This design was run with a modified .lib file in place of the original IHP SG13G2 PDK's. Gate delays, capacitances and power were changed (see the excerpt below), so these are not the results of the original IHP SG13G2. The PDK's .lef, .gds and wire RC files are unchanged.

$ cat config.mk
export PLATFORM = ihp-sg13g2
export DESIGN_NAME = fir_coeff_load_ctrl
export DESIGN_NICKNAME = d
export VERILOG_FILES = /design/src/rtl/fir_coeff_load_ctrl.sv
export SDC_FILE = /design/constraint.sdc
export NUM_CORES = 1
export LEC_CHECK = 0
export BUFFER_PORTS_ARGS = -buffer_cell sg13g2_buf_1
export CAP_MARGIN = 20
export CORE_MARGIN = 22
export CORE_UTILIZATION = 40
export DETAILED_ROUTE_END_ITERATION = 7
export LIB_FILES = /design/modified/sg13g2_stdcell_typ_1p20V_25C.lib
export PLACE_DENSITY = 0.71
export SLEW_MARGIN = 20
export SYNTH_ARGS = -nofsm -noshare
export SYNTH_HDL_FRONTEND = slang
export SYNTH_SLANG_ARGS = --single-unit
export TNS_END_PERCENT = 5
$ cat constraint.sdc
create_clock -name clk -period 0.9 [get_ports clk]
set_input_delay 0.09 -clock clk [delete_from_list [all_inputs] [get_ports clk]]
set_output_delay 0.09 -clock clk [all_outputs]
set_load 0.005 [all_outputs]
$ cat src/rtl/fir_coeff_load_ctrl.sv
// Coefficient reload sequencer: streams NUM_TAPS beats into the FIR coefficient array
// and holds the datapath while loading. Optional checksum accumulator under COEFF_CHECKSUM_EN.
module fir_coeff_load_ctrl #(
  parameter int NUM_TAPS = 71,
  parameter int COEFF_W  = 8,
  parameter int ADDR_W   = 7
) (
  input  logic                      clk,
  input  logic                      rst,
  input  logic                      start,
  input  logic                      abort,
  input  logic                      s_valid,
  input  logic signed [COEFF_W-1:0] s_data,
  output logic                      s_ready,
  output logic        [ADDR_W-1:0]  coef_addr,
  output logic signed [COEFF_W-1:0] coef_data,
  output logic                      coef_we,
  output logic                      dp_hold,
  output logic                      busy,
  output logic                      done,
  output logic                      aborted,
  output logic        [ADDR_W-1:0]  load_count,
  output logic signed [15:0]        checksum
);

  localparam logic [1:0] S_IDLE = 2'd0;
  localparam logic [1:0] S_LOAD = 2'd1;
  localparam logic [1:0] S_DONE = 2'd2;

  typedef struct packed {
    logic        [ADDR_W-1:0]  addr;
    logic signed [COEFF_W-1:0] data;
  } coef_wr_t;

  logic [1:0] state;
  coef_wr_t   wr;
  logic       load_go;
  logic       beat_acc;
  logic       last_beat;

  assign load_go   = (state == S_IDLE) & start & ~abort;
  assign s_ready   = (state == S_LOAD) & ~abort;
  assign beat_acc  = s_valid & s_ready;
  assign last_beat = beat_acc & (load_count == ADDR_W'(NUM_TAPS - 1));

  assign busy      = (state == S_LOAD) | (state == S_DONE);
  assign dp_hold   = busy;
  assign done      = (state == S_DONE);
  assign coef_addr = wr.addr;
  assign coef_data = wr.data;

  always_ff @(posedge clk) begin
    if (rst) begin
      state      <= S_IDLE;
      wr         <= '0;
      coef_we    <= 1'b0;
      aborted    <= 1'b0;
      load_count <= '0;
    end else begin
      coef_we <= beat_acc;
      aborted <= 1'b0;
      // write address is the pre-increment count; data/addr hold between writes
      if (beat_acc) begin
        wr         <= '{addr: load_count, data: s_data};
        load_count <= load_count + 1'b1;
      end else if (load_go) begin
        load_count <= '0;
      end
      case (state)
        S_IDLE: if (load_go) state <= S_LOAD;
        S_LOAD: begin
          if (abort) begin
            state   <= S_IDLE;
            aborted <= 1'b1;
          end else if (last_beat) begin
            state <= S_DONE;
          end
        end
        S_DONE:  state <= S_IDLE;
        default: state <= S_IDLE;
      endcase
    end
  end

`ifdef COEFF_CHECKSUM_EN
  logic signed [15:0] csum;

  always_ff @(posedge clk) begin
    if (rst || load_go) csum <= '0;
    else if (beat_acc)  csum <= csum + {{(16-COEFF_W){s_data[COEFF_W-1]}}, s_data};
  end

  assign checksum = csum;
`else
  assign checksum = '0;
`endif

endmodule

$ cat ihp-sg13g2_excerpts/config.mk
# Excerpt of ihp-sg13g2/config.mk
# A value set with ?= is a default, which the design's own settings replace.
export DONT_USE_CELLS += \
sg13g2_lgcp_1 \
sg13g2_sighold \
sg13g2_slgcp_1 \
sg13g2_dfrbp_2
export MIN_ROUTING_LAYER    ?= Metal2
export MAX_ROUTING_LAYER    ?= Metal5
$ cat ihp-sg13g2_excerpts/tech.lef
# Excerpt of ihp-sg13g2/lef/sg13g2_tech.lef
LAYER Metal2
  TYPE ROUTING ;
  DIRECTION VERTICAL ;
  PITCH 0.48 ;
  WIDTH 0.20 ;
END Metal2
LAYER Metal3
  TYPE ROUTING ;
  DIRECTION HORIZONTAL ;
  PITCH 0.42 ;
  WIDTH 0.20 ;
END Metal3
LAYER Metal4
  TYPE ROUTING ;
  DIRECTION VERTICAL ;
  PITCH 0.48 ;
  WIDTH 0.20 ;
END Metal4
LAYER Metal5
  TYPE ROUTING ;
  DIRECTION HORIZONTAL ;
  PITCH 0.42 ;
  WIDTH 0.20 ;
END Metal5
# Excerpt of ihp-sg13g2/lef/sg13g2_stdcell.lef
SITE CoreSite
  CLASS CORE ;
  SIZE 0.48 BY 3.78 ;
END CoreSite
$ cat ihp-sg13g2_excerpts/setRC.tcl
# Excerpt of ihp-sg13g2/setRC.tcl
# Resistance in kohm and capacitance in pF, per um of wire. Final timing uses extracted values instead.
set_layer_rc -layer Metal2 -resistance 2.53519E-03 -capacitance 1.69121E-04
set_layer_rc -layer Metal3 -resistance 1.54329E-03 -capacitance 1.82832E-04
set_layer_rc -layer Metal4 -resistance 6.31424E-04 -capacitance 1.66454E-04
set_layer_rc -layer Metal5 -resistance 6.84051E-04 -capacitance 8.57431E-05
set_wire_rc -signal -resistance 2.07259E-03 -capacitance 1.73072E-04
set_wire_rc -clock -resistance 2.48603E-03 -capacitance 1.44812E-04
$ cat ihp-sg13g2_excerpts/modified/cells.lib
/* Modified .lib (not the original IHP SG13G2 values) */
/* Excerpt of the modified library that the flow read. Cells: for some kinds of gate, the type with
   the most instances after synthesis of the first run. Some cells of the worst setup path after
   synthesis of the first run are included. Some of that path's arcs have their delay table, with
   only the index points near the path's slews and loads. Of an arc's conditions, only those that
   set its delay on the path are kept. Further tables are examples, with their first few index
   points only. Other cells, attributes and tables are omitted. */
/* /design/modified/sg13g2_stdcell_typ_1p20V_25C.lib (modified) */
library (sg13g2_stdcell_typ_1p20V_25C) {
  delay_model : table_lookup;
  capacitive_load_unit (1,pf);
  leakage_power_unit : "1pW";
  time_unit : "1ns";
  voltage_unit : "1V";
  nom_voltage : 1.2;
  power_lut_template (POWER_7x7ds1) {
    variable_1 : input_transition_time;
    variable_2 : total_output_net_capacitance;
  }
  lu_table_template (TIMING_DELAY_7x7ds1) {
    variable_1 : input_net_transition;
    variable_2 : total_output_net_capacitance;
  }
  power_lut_template (passive_POWER_7x1ds1) {
    variable_1 : input_transition_time;
  }
  cell (sg13g2_a21oi_1) {
    area : 9.072;
    cell_leakage_power : 93.8711;
    pin (Y) {
      direction : "output";
      function : "!((A1*A2)+B1)";
      timing () {
        related_pin : "A1";
        timing_sense : negative_unate;
        timing_type : combinational;
        cell_rise (TIMING_DELAY_7x7ds1) {
          index_1 ("0.0186, 0.0966, 0.174");
          index_2 ("0.001, 0.0234, 0.039");
          values ( \
            "0.0309607, 0.117944, 0.177366", \
            "0.0479475, 0.139367, 0.199069", \
            "0.0572462, 0.157378, 0.21784" \
          );
        }
      }
      internal_power () {
        related_pin : "B1";
        rise_power (POWER_7x7ds1) {
          index_1 ("0.0186, 0.0966, 0.174");
          index_2 ("0.001, 0.0234, 0.039");
          values ( \
            "0.00134492, 0.00161325, 0.0015885", \
            "0.00130927, 0.00146401, 0.00149281", \
            "0.00140162, 0.0014181, 0.00145378" \
          );
        }
      }
    }
    pin (A1) {
      direction : "input";
      capacitance : 0.0022303;
    }
    pin (A2) {
      direction : "input";
      capacitance : 0.00225662;
    }
    pin (B1) {
      direction : "input";
      capacitance : 0.00212993;
    }
  }
  cell (sg13g2_and3_1) {
    area : 12.7008;
    cell_leakage_power : 136.396;
    pin (X) {
      direction : "output";
      function : "(A*B*C)";
      timing () {
        related_pin : "C";
        timing_sense : positive_unate;
        timing_type : combinational;
        cell_rise (TIMING_DELAY_7x7ds1) {
          index_1 ("0.0186, 0.0966");
          index_2 ("0.001, 0.0234, 0.039");
          values ( \
            "0.129737, 0.224688, 0.280262", \
            "0.16632, 0.262094, 0.317544" \
          );
        }
      }
    }
    pin (A) {
      direction : "input";
      capacitance : 0.00182572;
    }
    pin (B) {
      direction : "input";
      capacitance : 0.00181038;
    }
    pin (C) {
      direction : "input";
      capacitance : 0.00181619;
    }
  }
  cell (sg13g2_buf_1) {
    area : 7.2576;
    cell_leakage_power : 69.4997;
    pin (X) {
      direction : "output";
      function : "A";
      timing () {
        related_pin : "A";
        timing_sense : positive_unate;
        timing_type : combinational;
        cell_rise (TIMING_DELAY_7x7ds1) {
          index_1 ("0.0186, 0.0966, 0.174");
          index_2 ("0.001, 0.0234, 0.039");
          values ( \
            "0.0506949, 0.117621, 0.162069", \
            "0.0846338, 0.152213, 0.196733", \
            "0.105864, 0.174195, 0.21863" \
          );
        }
      }
    }
    pin (A) {
      direction : "input";
      capacitance : 0.00221812;
    }
  }
  cell (sg13g2_dfrbpq_1) {
    area : 48.9888;
    cell_leakage_power : 382.887;
    pin (Q) {
      direction : "output";
      function : "IQ";
      timing () {
        related_pin : "CLK";
        timing_sense : non_unate;
        timing_type : rising_edge;
        cell_rise (TIMING_DELAY_7x7ds1) {
          index_1 ("0.0186, 0.0966");
          index_2 ("0.0234, 0.039");
          values ( \
            "0.168383, 0.201303", \
            "0.197374, 0.230382" \
          );
        }
      }
    }
    pin (CLK) {
      direction : "input";
      capacitance : 0.00224344;
      internal_power () {
        rise_power (passive_POWER_7x1ds1) {
          index_1 ("0.0186, 0.0966, 0.174");
          values ( \
            "0.0082851, 0.00799537, 0.00801517" \
          );
        }
      }
    }
    pin (D) {
      direction : "input";
      capacitance : 0.00114989;
    }
    pin (RESET_B) {
      direction : "input";
      capacitance : 0.00412019;
    }
    ff (IQ,IQN) {
      clear : "RESET_B'";
      clocked_on : "CLK";
      next_state : "D";
    }
  }
  cell (sg13g2_inv_1) {
    area : 5.4432;
    cell_leakage_power : 58.593;
    pin (Y) {
      direction : "output";
      function : "!(A)";
      timing () {
        related_pin : "A";
        timing_sense : negative_unate;
        timing_type : combinational;
        cell_rise (TIMING_DELAY_7x7ds1) {
          index_1 ("0.0186, 0.0966");
          index_2 ("0.001, 0.0234, 0.039");
          values ( \
            "0.0220042, 0.0908397, 0.137107", \
            "0.0426217, 0.136296, 0.184406" \
          );
        }
      }
    }
    pin (A) {
      direction : "input";
      capacitance : 0.00260938;
    }
  }
  cell (sg13g2_mux2_1) {
    area : 18.144;
    cell_leakage_power : 273.436;
    pin (X) {
      direction : "output";
      function : "(!S*A0)+(S*A1)";
      timing () {
        related_pin : "A0";
        timing_sense : positive_unate;
        timing_type : combinational;
        cell_rise (TIMING_DELAY_7x7ds1) {
          index_1 ("0.0186, 0.0966, 0.174");
          index_2 ("0.001, 0.0234, 0.039");
          values ( \
            "0.100314, 0.189982, 0.246345", \
            "0.145406, 0.235497, 0.291982", \
            "0.176091, 0.267316, 0.323983" \
          );
        }
      }
    }
    pin (A0) {
      direction : "input";
      capacitance : 0.00205761;
    }
    pin (A1) {
      direction : "input";
      capacitance : 0.00213461;
    }
    pin (S) {
      direction : "input";
      capacitance : 0.00373723;
    }
  }
  cell (sg13g2_nand2_1) {
    area : 7.2576;
    cell_leakage_power : 76.3709;
    pin (Y) {
      direction : "output";
      function : "!(A*B)";
      internal_power () {
        related_pin : "B";
        rise_power (POWER_7x7ds1) {
          index_1 ("0.0186, 0.0966");
          index_2 ("0.001, 0.0234");
          values ( \
            "0.0013427, 0.00144426", \
            "0.0012377, 0.00135056" \
          );
        }
      }
    }
    pin (A) {
      direction : "input";
      capacitance : 0.00207787;
    }
    pin (B) {
      direction : "input";
      capacitance : 0.00214425;
    }
  }
  cell (sg13g2_nand4_1) {
    area : 10.8864;
    pin (Y) {
      direction : "output";
      function : "!(A*B*C*D)";
      timing () {
        related_pin : "D";
        timing_sense : negative_unate;
        timing_type : combinational;
        cell_fall (TIMING_DELAY_7x7ds1) {
          index_1 ("0.0186, 0.0966");
          index_2 ("0.001, 0.0234, 0.039");
          values ( \
            "0.102866, 0.323504, 0.475464", \
            "0.134905, 0.359581, 0.51199" \
          );
        }
      }
    }
    pin (A) {
      direction : "input";
      capacitance : 0.00206714;
    }
    pin (B) {
      direction : "input";
      capacitance : 0.00216744;
    }
    pin (C) {
      direction : "input";
      capacitance : 0.00218093;
    }
    pin (D) {
      direction : "input";
      capacitance : 0.00215952;
    }
  }
  cell (sg13g2_nor3_1) {
    area : 9.072;
    cell_leakage_power : 72.2639;
    pin (Y) {
      direction : "output";
      function : "!(A+B+C)";
    }
    pin (A) {
      direction : "input";
      capacitance : 0.00198725;
    }
    pin (B) {
      direction : "input";
      capacitance : 0.00199469;
    }
    pin (C) {
      direction : "input";
      capacitance : 0.00191318;
    }
  }
  cell (sg13g2_nor4_2) {
    area : 21.7728;
    pin (Y) {
      direction : "output";
      function : "!(A+B+C+D)";
      timing () {
        related_pin : "D";
        timing_sense : negative_unate;
        timing_type : combinational;
        cell_rise (TIMING_DELAY_7x7ds1) {
          index_1 ("0.0186, 0.0966, 0.174");
          index_2 ("0.001, 0.0468");
          values ( \
            "0.0722284, 0.3943", \
            "0.100383, 0.424016", \
            "0.121116, 0.45569" \
          );
        }
      }
    }
    pin (A) {
      direction : "input";
      capacitance : 0.00380086;
    }
    pin (B) {
      direction : "input";
      capacitance : 0.00377333;
    }
    pin (C) {
      direction : "input";
      capacitance : 0.00374356;
    }
    pin (D) {
      direction : "input";
      capacitance : 0.00365242;
    }
  }
  cell (sg13g2_o21ai_1) {
    area : 9.072;
    cell_leakage_power : 82.316;
    pin (Y) {
      direction : "output";
      function : "!((A1+A2)*B1)";
      timing () {
        related_pin : "A1";
        timing_sense : negative_unate;
        timing_type : combinational;
        cell_rise (TIMING_DELAY_7x7ds1) {
          index_1 ("0.0186, 0.0966");
          index_2 ("0.001, 0.0234, 0.039");
          values ( \
            "0.0748625, 0.250462, 0.370702", \
            "0.10679, 0.286756, 0.407313" \
          );
        }
      }
    }
    pin (A1) {
      direction : "input";
      capacitance : 0.00215779;
    }
    pin (A2) {
      direction : "input";
      capacitance : 0.00213798;
    }
    pin (B1) {
      direction : "input";
      capacitance : 0.00205416;
    }
  }
  cell (sg13g2_or2_1) {
    area : 9.072;
    cell_leakage_power : 81.5754;
    pin (X) {
      direction : "output";
      function : "(A+B)";
      timing () {
        related_pin : "A";
        timing_sense : positive_unate;
        timing_type : combinational;
        cell_rise (TIMING_DELAY_7x7ds1) {
          index_1 ("0.0186, 0.0966, 0.174");
          index_2 ("0.001, 0.0234, 0.039");
          values ( \
            "0.0586214, 0.127235, 0.172405", \
            "0.0972716, 0.166429, 0.211655", \
            "0.122197, 0.192259, 0.237441" \
          );
        }
      }
    }
    pin (A) {
      direction : "input";
      capacitance : 0.00212313;
    }
    pin (B) {
      direction : "input";
      capacitance : 0.00197552;
    }
  }
  cell (sg13g2_tiehi) {
    area : 7.2576;
    cell_leakage_power : 47.0335;
    pin (L_HI) {
      direction : "output";
      function : "1";
    }
  }
  cell (sg13g2_xor2_1) {
    area : 14.5152;
    cell_leakage_power : 206.995;
    pin (X) {
      direction : "output";
      function : "(A^B)";
      timing () {
        related_pin : "B";
        timing_sense : positive_unate;
        timing_type : combinational;
        when : "!A";
        cell_rise (TIMING_DELAY_7x7ds1) {
          index_1 ("0.174, 0.3294, 0.6408");
          index_2 ("0.001, 0.0234");
          values ( \
            "0.118545, 0.24013", \
            "0.147781, 0.269664", \
            "0.188913, 0.313205" \
          );
        }
      }
    }
    pin (A) {
      direction : "input";
      capacitance : 0.00517074;
    }
    pin (B) {
      direction : "input";
      capacitance : 0.00462205;
    }
  }
}
The following results are with the modified .lib, not the original.
Cells and area after synthesis of the first run, for the excerpt's cell types
{"cell_type": "nand2_1", "count": 35, "area_um2": 254.0}
{"cell_type": "dfrbpq_1", "count": 26, "area_um2": 1273.7}
{"cell_type": "a21oi_1", "count": 22, "area_um2": 199.6}
{"cell_type": "buf_1", "count": 20, "area_um2": 145.2}
{"cell_type": "nor3_1", "count": 5, "area_um2": 45.4}
{"cell_type": "o21ai_1", "count": 5, "area_um2": 45.4}
{"cell_type": "and3_1", "count": 3, "area_um2": 38.1}
{"cell_type": "or2_1", "count": 3, "area_um2": 27.2}
{"cell_type": "nand4_1", "count": 2, "area_um2": 21.8}
{"cell_type": "inv_1", "count": 2, "area_um2": 10.9}
{"cell_type": "nor4_2", "count": 1, "area_um2": 21.8}
{"cell_type": "mux2_1", "count": 1, "area_um2": 18.1}
{"cell_type": "xor2_1", "count": 1, "area_um2": 14.5}
{"cell_type": "tiehi", "count": 1, "area_um2": 7.3}
{"cell_type": "other types (10)", "count": 21, "area_um2": 186.9}
{"cell_type": "total", "count": 148, "area_um2": 2309.7}

Worst setup path after synthesis of the first run, arc by arc
OpenSTA, ideal clock, no wires.
{"block": "synth_path_start", "kind": "reg2reg", "launch_clock_arrival_ns": 0.0000}
{"cell_type": "dfrbpq_1", "pins": "CLK to Q", "edges": "rise to rise", "input_slew_ns": 0.0000, "load_cap_pF": 0.0243, "cell_delay_ns": 0.1633}
{"cell_type": "nand4_1", "pins": "D to Y", "edges": "rise to fall", "input_slew_ns": 0.0810, "load_cap_pF": 0.0076, "cell_delay_ns": 0.1946}
{"cell_type": "nor4_2", "pins": "D to Y", "edges": "fall to rise", "input_slew_ns": 0.1548, "load_cap_pF": 0.0090, "cell_delay_ns": 0.1738}
{"cell_type": "xor2_1", "pins": "B to X", "edges": "rise to rise", "input_slew_ns": 0.1752, "load_cap_pF": 0.0019, "cell_delay_ns": 0.1234}
{"cell_type": "and3_1", "pins": "C to X", "edges": "rise to rise", "input_slew_ns": 0.0477, "load_cap_pF": 0.0011, "cell_delay_ns": 0.1440}
{"block": "synth_path_end", "t_arrival_ns": 0.7991, "required_time_ns": 0.8090, "path_slack_ns": 0.0098}

The following results are with the modified .lib, not the original.
==> results of run 1 <==
==> cell usage after synthesis (all sizes together) (2+ instances only) <==
master / count
dfrbpq: 26
inv: 2
or2: 3
nand3: 4
a21oi: 22
nand2b: 2
nand2: 36
nand4: 2
nor3: 5
nor2b: 4
o21ai: 5
nor2: 6
buf: 21
and3: 3
==> where the power goes <==
| part | switching [uW] | internal, uW | total [uW] |
|---|---|---|---|
| Combinational | 61.0 | 23.8 | 84.8 |
| Sequential | 2.70 | 1180 | 1180 |
| Clock | 222 | 175 | 396 |
| Total | 286 | 1380 | 1660 |
==> state kept, by name (all words and copies together) (netlist names) <==
name,count
state,2
coef_data,8
coef_we,1
coef_addr,7
aborted,1
load_count,7
==> metal layers <==
layer | global-route usage [%] | up-vias | part of all wire [%]
Metal1 | - | 620 | -
Metal2 | 12.7 | 468 | 55
Metal3 | 7.68 | 15 | 44
Metal4 | 0 | 2 | 1.0
Metal5 | 0 | - | 0.24
==> stage by stage <==
stage	instance area, um2	cells	hold WS (ps)	total power (uW)
5_1_grt	2970	232	23.2	1740
3_3_place_gp	2870	225	217	1270
2_1_floorplan	2600	188	171	1250
6_report	2970	232	39.1	1660
3_5_place_dp	2870	225	220	1270
4_1_cts	2960	232	29.2	1680
==> how the worst min path moves through the flow <==
stage	from	end	slack, ps	depth (start not counted)
after floorplan	s_data[0]	coef_data[0]$_SDFFE_PP0P_	170	2
after global placement	coef_addr[3]$_SDFFE_PP0P_	coef_addr[3]$_SDFFE_PP0P_	220	2
after detailed placement	coef_addr[4]$_SDFFE_PP0P_	coef_addr[4]$_SDFFE_PP0P_	220	2
after CTS	s_data[1]	coef_data[1]$_SDFFE_PP0P_	30	3
after global routing	s_data[5]	coef_data[5]$_SDFFE_PP0P_	20	3
final	s_data[6]	coef_data[6]$_SDFFE_PP0P_	40	3
==> critical path, cell delays in order (launching register included) <==
cell and delay (ps):
dfrbpq_1 150, nand2b_1 140, nor4_2 240, xor2_1 140
and3_1 160
==> cell families (layout without fill, tap and decap cells) <==
kind of cell              after synthesis  in the layout
and+or+nand+nor                        68             68
AOI/OAI and AO/OA                      27             27
DFF                                    26             26
buffers and inverters                  23             67
other                                   2             42
xor gates and xnor gates                1              1
muxes                                   1              1
==> cell type report <==
| type | instances | area (um2) | area share [%] |
|---|---|---|---|
| Clock buffer | 7 | 87.1 | 2.93 |
| Inverter | 2 | 10.9 | 0.367 |
| Multi-Input combinational cell | 97 | 864 | 29.1 |
| Sequential cell | 26 | 1270 | 42.9 |
| Tie cell | 42 | 305 | 10.3 |
| Timing Repair Buffer | 58 | 430 | 14.5 |
==> repair_timing <==
item,in CTS,in global routing
resized for setup,2,2
pin swaps,0,4
setup buffers,0,0
setup endpoints to repair,12,24
==> flow_summary.yaml, run 1 <==
yosys:
  avgSynthCellArea_um2: 15.6
  synthXorXnorAreaFrac_pct: 0.628
  synthMuxAreaShare_pct: 0.786
  syn-cell-area_um2: 2310
  synth.top_cells.by_area: "dfrbpq_1, nand2_1, a21oi_1, buf_1, nor3_1"
  synth_compound_area_share_pct: 10.6
  yosys_warnings: 1
  synth_cell_types: 24
  synth_comb_area_leader: "simple AND/OR/NAND/NOR gates"
  synth.yosys.seq_area_share_pct: 55.1
  netlist.area_leader.share_pct: 55.1
  synth_top_area_cell: "dfrbpq_1"
  syn_inst: 148
  synth-seq-cells: 26
  synth_ff_type: "dfrbpq_1"
  synth_simple_gate_area_share_pct: 25.1
layout:
  utilization_pct: 54.5
  antenna_cells: 0
  area_growth_pct: 28.6
  drive_gt1_share_pct: 5.17
  layout_common_cells: "buf_1, nand2_1, dfrbpq_1, tiehi, a21oi_1"
  final_common_cell: "buf_1"
  nets: 245
  fillCellCount: 341
timing:
  setup_violations: 3
  fin_crit_sh_pct: 101
  fmaxAchievable_mhz: 1100
  relSlewSlack_pct: 90.9
  drv_fanout: 0
  tns_ps: -13.5
  fin_ws_ps: -11.4
  fin_crit_ps: 911
  finalHoldViolCount: 0
  tightestPinTransition_ps: 229
  rsz0062_at_grt: "true"
  drv_slew: 0
  finClkSkew_ps: 8.65
routing:
  dr.pass1.iters: 4
  post-route-drc-count: 0
  drt_iter0_drc: 43
  routedWlPerCell_um: 21.1
  wl_um: 4900
  ant_nets: 0
  vias: 1105
  dr_wl_metal3_um: 2140
  metal2Wirelength_um: 2700
  vias_per_cell: 4.76
  wl_metal4_um: 49
clock_tree:
  clock-root-buffer: "buf_4"
  cts.path.max_buffers: 2
  cts_sinks: 26
  clk_pin_slew_ps: 50
  clk_latency_ps: 200
  ctsHtreeMaxLevel: 2
  numCtsBuffers: 5
  holdBufCountCts: 0
  cts_tree: "done"
global_route:
  grt_usage_pct: 4.94
  grt_pass1_wl_um: 7600
  antenna_found_initial: 0
  grt.overflow.total: 0
  grt_start_max_net_pins: 9
  first_global_vias: 1172
floorplanning:
  coreArea_um2: 5450
  die-area_um2: 14400
  nWellTaps: 0
  die_width_um: 120
  io_pins: 57
  die_y_um: 120
  rows: 19
  start_util_pct: 42.4
worst_setup_path:
  critPathKind: "reg2reg"
  crit_path_end_kind: "flop"
  rr_startpoint: "state[1]$_SDFFE_PP0P_"
  r2r_end: "load_count[5]$_SDFFE_PP0P_"
  worstRegToRegCells: 4
  cp.required_ps: 1010
  crit_start: "state[1]$_SDFFE_PP0P_"
  critPathCapture: "load_count[5]$_SDFFE_PP0P_"
  cp_max_fo: 4
  cp.arrival_ps: 1020
  reg2reg_slack_ps: -10
  start_kind: "flop"
place:
  port-buffer-count: 40
  place_ws_ps: -36.1
  dp.final_hpwl_um: 4140
  place_congestion: 0.510
job:
  drv_cap: 0
power:
  peakVddDrop_uv: 3730
  p_leak_uw: 0.126
  power.density_nw_per_um2: 559
hold_path:
  hold_class: "in2reg"
status:
  status: "finished with violations"
  violations: "setup timing"
Note: power is estimated with default switching activity, not from simulation.
==> inputs of run 2 (changes only) <==
Settings changed: BUFFER_PORTS_ARGS -buffer_cell sg13g2_buf_1 to unset, DONT_BUFFER_PORTS set to 1, PLACE_DENSITY 0.71 to unset.
The following results are with the modified .lib, not the original.
==> run 2 against run 1 <==
Compared with the run above: the run still ends with setup timing unresolved; via count shrank 4.7%; clock-buffer cell count is the same; non-clock buffer count shrank 28; cell count shrank 12%; maximum frequency shrank 1.9%; flip-flop and latch count is the same; total power is essentially flat; design area shrank 3.4%; first-iteration DRC count grew 28%.
==> flow_summary.yaml, run 2 (synthesis gave the netlist of run 1 again) <==
layout:
  largest_reg_flops: 8
  layout_common_cells: "nand2_1, dfrbpq_1, tiehi"
  fillCellCount: 326
  drive_gt1_share_pct: 8.82
  area_growth_pct: 24.3
  antenna_cells: 0
  design_area_um2: 2870
  fin_cells: 204
  nets: 217
  final_common_cell: "nand2_1"
timing:
  finClkSkew_ps: 6.51
  setup_violations: 2
  hold_ws_ps: 22.3
  fin_crit_ps: 929
  relSlewSlack_pct: 91.7
  drv_fanout: 0
  rsz0062_at_grt: "true"
  fmaxAchievable_mhz: 1080
  drv_slew: 0
  finalHoldViolCount: 0
  tightestPinTransition_ps: 208
  fin_crit_sh_pct: 103
  fin_ws_ps: -28.9
routing:
  ant_nets: 0
  routedWlPerCell_um: 24.7
  vias: 1053
  dr.pass1.iters: 4
  drt_iter0_drc: 55
  wl_um: 5030
  vias_per_cell: 5.16
  post-route-drc-count: 0
global_route:
  first_global_vias: 1090
  antenna_found_initial: 0
  grt.overflow.total: 0
  grt_usage_pct: 4.86
  grt_start_max_net_pins: 21
  grt_pass1_wl_um: 7410
clock_tree:
  cts_tree: "done"
  clock-root-buffer: "buf_4"
  clk_pin_slew_ps: 50
  clk_latency_ps: 200
  cts.path.max_buffers: 2
  numCtsBuffers: 5
  cts_sinks: 26
  ctsHtreeMaxLevel: 2
floorplanning:
  die-area_um2: 14400
  coreArea_um2: 5450
  nWellTaps: 0
  die_width_um: 120
  io_pins: 57
  rows: 19
  die_y_um: 120
  start_util_pct: 42.4
place:
  place_area_um2: 2550
  dp.cells: 181
  port-buffer-count: 0
  dp.final_hpwl_um: 3980
  place_congestion: 0.564
hold_path:
  min_from: "s_valid"
  hold_class: "in2reg"
worst_setup_path:
  start_kind: "flop"
  critPathKind: "reg2reg"
  cp.required_ps: 1010
  rr_startpoint: "state[1]$_SDFFE_PP0P_"
  cp.arrival_ps: 1030
  cp_max_fo: 4
  crit_path_end_kind: "flop"
  crit_start: "state[1]$_SDFFE_PP0P_"
status:
  status: "finished with violations"
  violations: "setup timing"
power:
  p_leak_uw: 0.135
  power.density_nw_per_um2: 579
  peakVddDrop_uv: 5340
job:
  drv_cap: 0
## run 2: changes by cell type in the layout (fill, tap and decap cells not counted)
cell | previous run | this run
buf_2 | 1 | 5
nand2b_1 | 2 | 1
nand2_2 | 2 | 4
dlygate4sd3_1 | 0 | 10
buf_4 | 6 | 5
nand2b_2 | 0 | 1
buf_1 | 58 | 17
nand2_1 | 34 | 32
## run 2: final timing paths
path	endpoint	slack (ps)	cells after the start
setup reg to reg	load_count[5]$_SDFFE_PP0P_	-30	4
hold / removal	state[1]$_SDFFE_PP0P_	20	2
setup / recovery	load_count[5]$_SDFFE_PP0P_	-30	4
hold reg to reg	coef_addr[4]$_SDFFE_PP0P_	240	2
## run 2: report_power, final
part	total [uW]	internal, uW	switching (uW)
registers	1180	1180	4.58
logic	91.2	33.2	58.0
clock network	388	174	214
total	1660	1390	276
## run 2: what timing repair did
item	CTS	global route
setup buffers	3	0
hold buffers	10	0
endpoints found under the setup margin	10	21
endpoints found under the hold margin	21	0
pin swaps	5	1
gates resized for setup	2	8
## run 2: metal layers
layer,track usage (%),wire (um),up-vias
Metal1,-,-,565
Metal2,11.9,2560,478
Metal3,8.04,2430,10
Metal4,0,45,0
Metal5,0,0,-
## run 2: final cells by class
class,count,area (um2),area share [%]
Multi-Input combinational cell,97,876,30.5
Clock buffer,7,87.1,3.03
Timing Repair Buffer,30,318,11.1
Inverter,2,10.9,0.379
Sequential cell,26,1270,44.4
Tie cell,42,305,10.6
## run 2: worst max-delay path, stage by stage (launching register included)
cell and delay, ps:
dfrbpq_1 150, nand2b_2 150, nor4_2 230, xor2_1 150, and3_1 170
## run 2: through the flow
stage / total power, uW / TNS [ps] / utilization (%) / setup WS (ps)
2_1_floorplan: 1250 / 0 / - / 9.84
3_3_place_gp: 1250 / 0 / 46.8 / 10.8
3_5_place_dp: 1250 / -44.6 / 46.8 / -32.6
4_1_cts: 1670 / -22.8 / 51.9 / -17.7
5_1_grt: 1730 / -1150 / 52.7 / -103
6_report: 1660 / -32.5 / 52.7 / -28.9
==> inputs of run 3 (changes only) <==
Clock period 0.9 ns to 1.05 ns, I/O delays scaled along.
The following results are with the modified .lib, not the original.
==> run 3 against run 2 <==
Compared with the run above: the run now ends clean; first-iteration DRC count rose by 13%; clock power fell by 10%; clock skew rose by 1.1 ps; sequential power shrank 14%; largest cell class unchanged; largest power group unchanged.
==> flow_summary.yaml, run 3 (synthesis gave the netlist of run 1 again) <==
status:
  status: "finished, final reports clean"
clock_tree:
  cts_tree: "done"
  clk_pin_slew_ps: 50
  numCtsBuffers: 5
  clock-root-buffer: "buf_4"
  post-cts-setup-buffer-count: 0
  ctsHtreeMaxLevel: 2
  cts.path.max_buffers: 2
  cts_sinks: 26
  clk_latency_ps: 200
timing:
  finClkSkew_ps: 7.62
  drv_slew: 0
  tightestPinTransition_ps: 220
  setup_violations: 0
  fin_ws_ps: 107
  tns_ps: 0
  fin_crit_sh_pct: 89.8
  fmaxAchievable_mhz: 1060
  rsz0062_at_grt: "false"
  drv_fanout: 0
  relSlewSlack_pct: 91.2
  fin_crit_ps: 943
  finalHoldViolCount: 0
floorplanning:
  rows: 19
  start_util_pct: 42.4
  die_y_um: 120
  die-area_um2: 14400
  coreArea_um2: 5450
  die_width_um: 120
  io_pins: 57
  nWellTaps: 0
layout:
  register_area_um2: 1270
  layout_common_cells: "nand2_1, dfrbpq_1, tiehi"
  multi_input_area_um2: 860
  final_common_cell: "nand2_1"
  antenna_cells: 0
  fillCellCount: 322
  area_growth_pct: 20.0
  drive_gt1_share_pct: 4.62
  design_area_um2: 2770
  nets: 208
  largest_reg_flops: 8
routing:
  drt_iter0_drc: 62
  vias_per_cell: 5.22
  ant_nets: 0
  vias: 1017
  routedWlPerCell_um: 25.8
  wl_um: 5030
  post-route-drc-count: 0
  dr.pass1.iters: 4
worst_setup_path:
  cp.arrival_ps: 1060
  critPathKind: "reg2reg"
  cp_max_fo: 6
  cp_cell_sequence: "nand4_1 > nor4_2 > nand2_2 > mux2_1"
  cp.required_ps: 1160
  crit_path_end_kind: "flop"
  crit_path_top_delay_cell: "nand4_1"
  start_kind: "flop"
  critPathMaxStageDelay_ps: 220
global_route:
  grt_usage_pct: 4.83
  first_global_vias: 1030
  grt_pass1_wl_um: 7290
  grt.overflow.total: 0
  grt.metal2_usage_pct: 11.7
  antenna_found_initial: 0
  grt_start_max_net_pins: 21
  grt_use_metal4_pct: 0
  top_usage_layer: "Metal2"
  metal3_usage_pct: 8.06
place:
  place_area_um2: 2510
  dp.final_hpwl_um: 3980
  port-buffer-count: 0
  place_ws_ps: 105
  place_congestion: 0.567
power:
  p_leak_uw: 0.141
  peakVddDrop_uv: 2690
  power.density_nw_per_um2: 517
job:
  drv_cap: 0
hold_path:
  hold_class: "in2reg"
[run 3: path summary, 6_finish.rpt]
path              cells past startpoint  slack (ps)                          to                        from
setup / recovery                      4         110  load_count[6]$_SDFFE_PP0P_  load_count[0]$_SDFFE_PP0P_
hold / removal                        2          10   coef_data[4]$_SDFFE_PP0P_                   s_data[4]
setup reg to reg                      4         110  load_count[6]$_SDFFE_PP0P_  load_count[0]$_SDFFE_PP0P_
hold reg to reg                       2         240   coef_data[7]$_SDFFE_PP0P_   coef_data[7]$_SDFFE_PP0P_
[run 3: where the power goes]
| group | internal, uW | switching (uW) |
|---|---|---|
| Sequential | 1010 | 4.19 |
| Clock | 150 | 198 |
| Combinational | 23.7 | 47.5 |
[run 3: per-stage QoR]
step | util [%] | total power [uW] | cells | hold WS, ps
finish | 50.9 | 1430 | 195 | 12.2
global route | 50.9 | 1480 | 195 | 9.23
CTS | 50.4 | 1430 | 192 | 8.42
detailed placement | 46.1 | 1070 | 176 | 150
global placement | 46.1 | 1070 | 176 | 149
floorplan | - | 1070 | 188 | 186
[run 3: area by class of cell]
type                            count  share of cell area, %
Sequential cell                    26                   46.0
Multi-Input combinational cell     97                   31.0
Tie cell                           42                   11.0
Timing Repair Buffer               21                   8.45
Clock buffer                        7                   3.14
Inverter                            2                  0.393
[run 3: what timing repair did]
action,CTS,global route
hold buffers,9,0
endpoints found under the hold margin,21,0
gates resized for setup,0,1
endpoints found under the setup margin,0,12
[run 3: worst max-delay path: cells and delay by family (launching register included)]
kind          cells  cell delay (ps)
flops             1              170
mux               1              170
simple gates      3              530
[run 3: per-layer routing]
| metal | wire length [um] | part of all wire (%) | vias up |
|---|---|---|---|
| Metal3 | 2400 | 48 | 17 |
| Metal4 | 95 | 1.9 | 0 |
| Metal2 | 2540 | 50 | 455 |
| Metal5 | 0 | 0 | - |
| Metal1 | - | - | 545 |
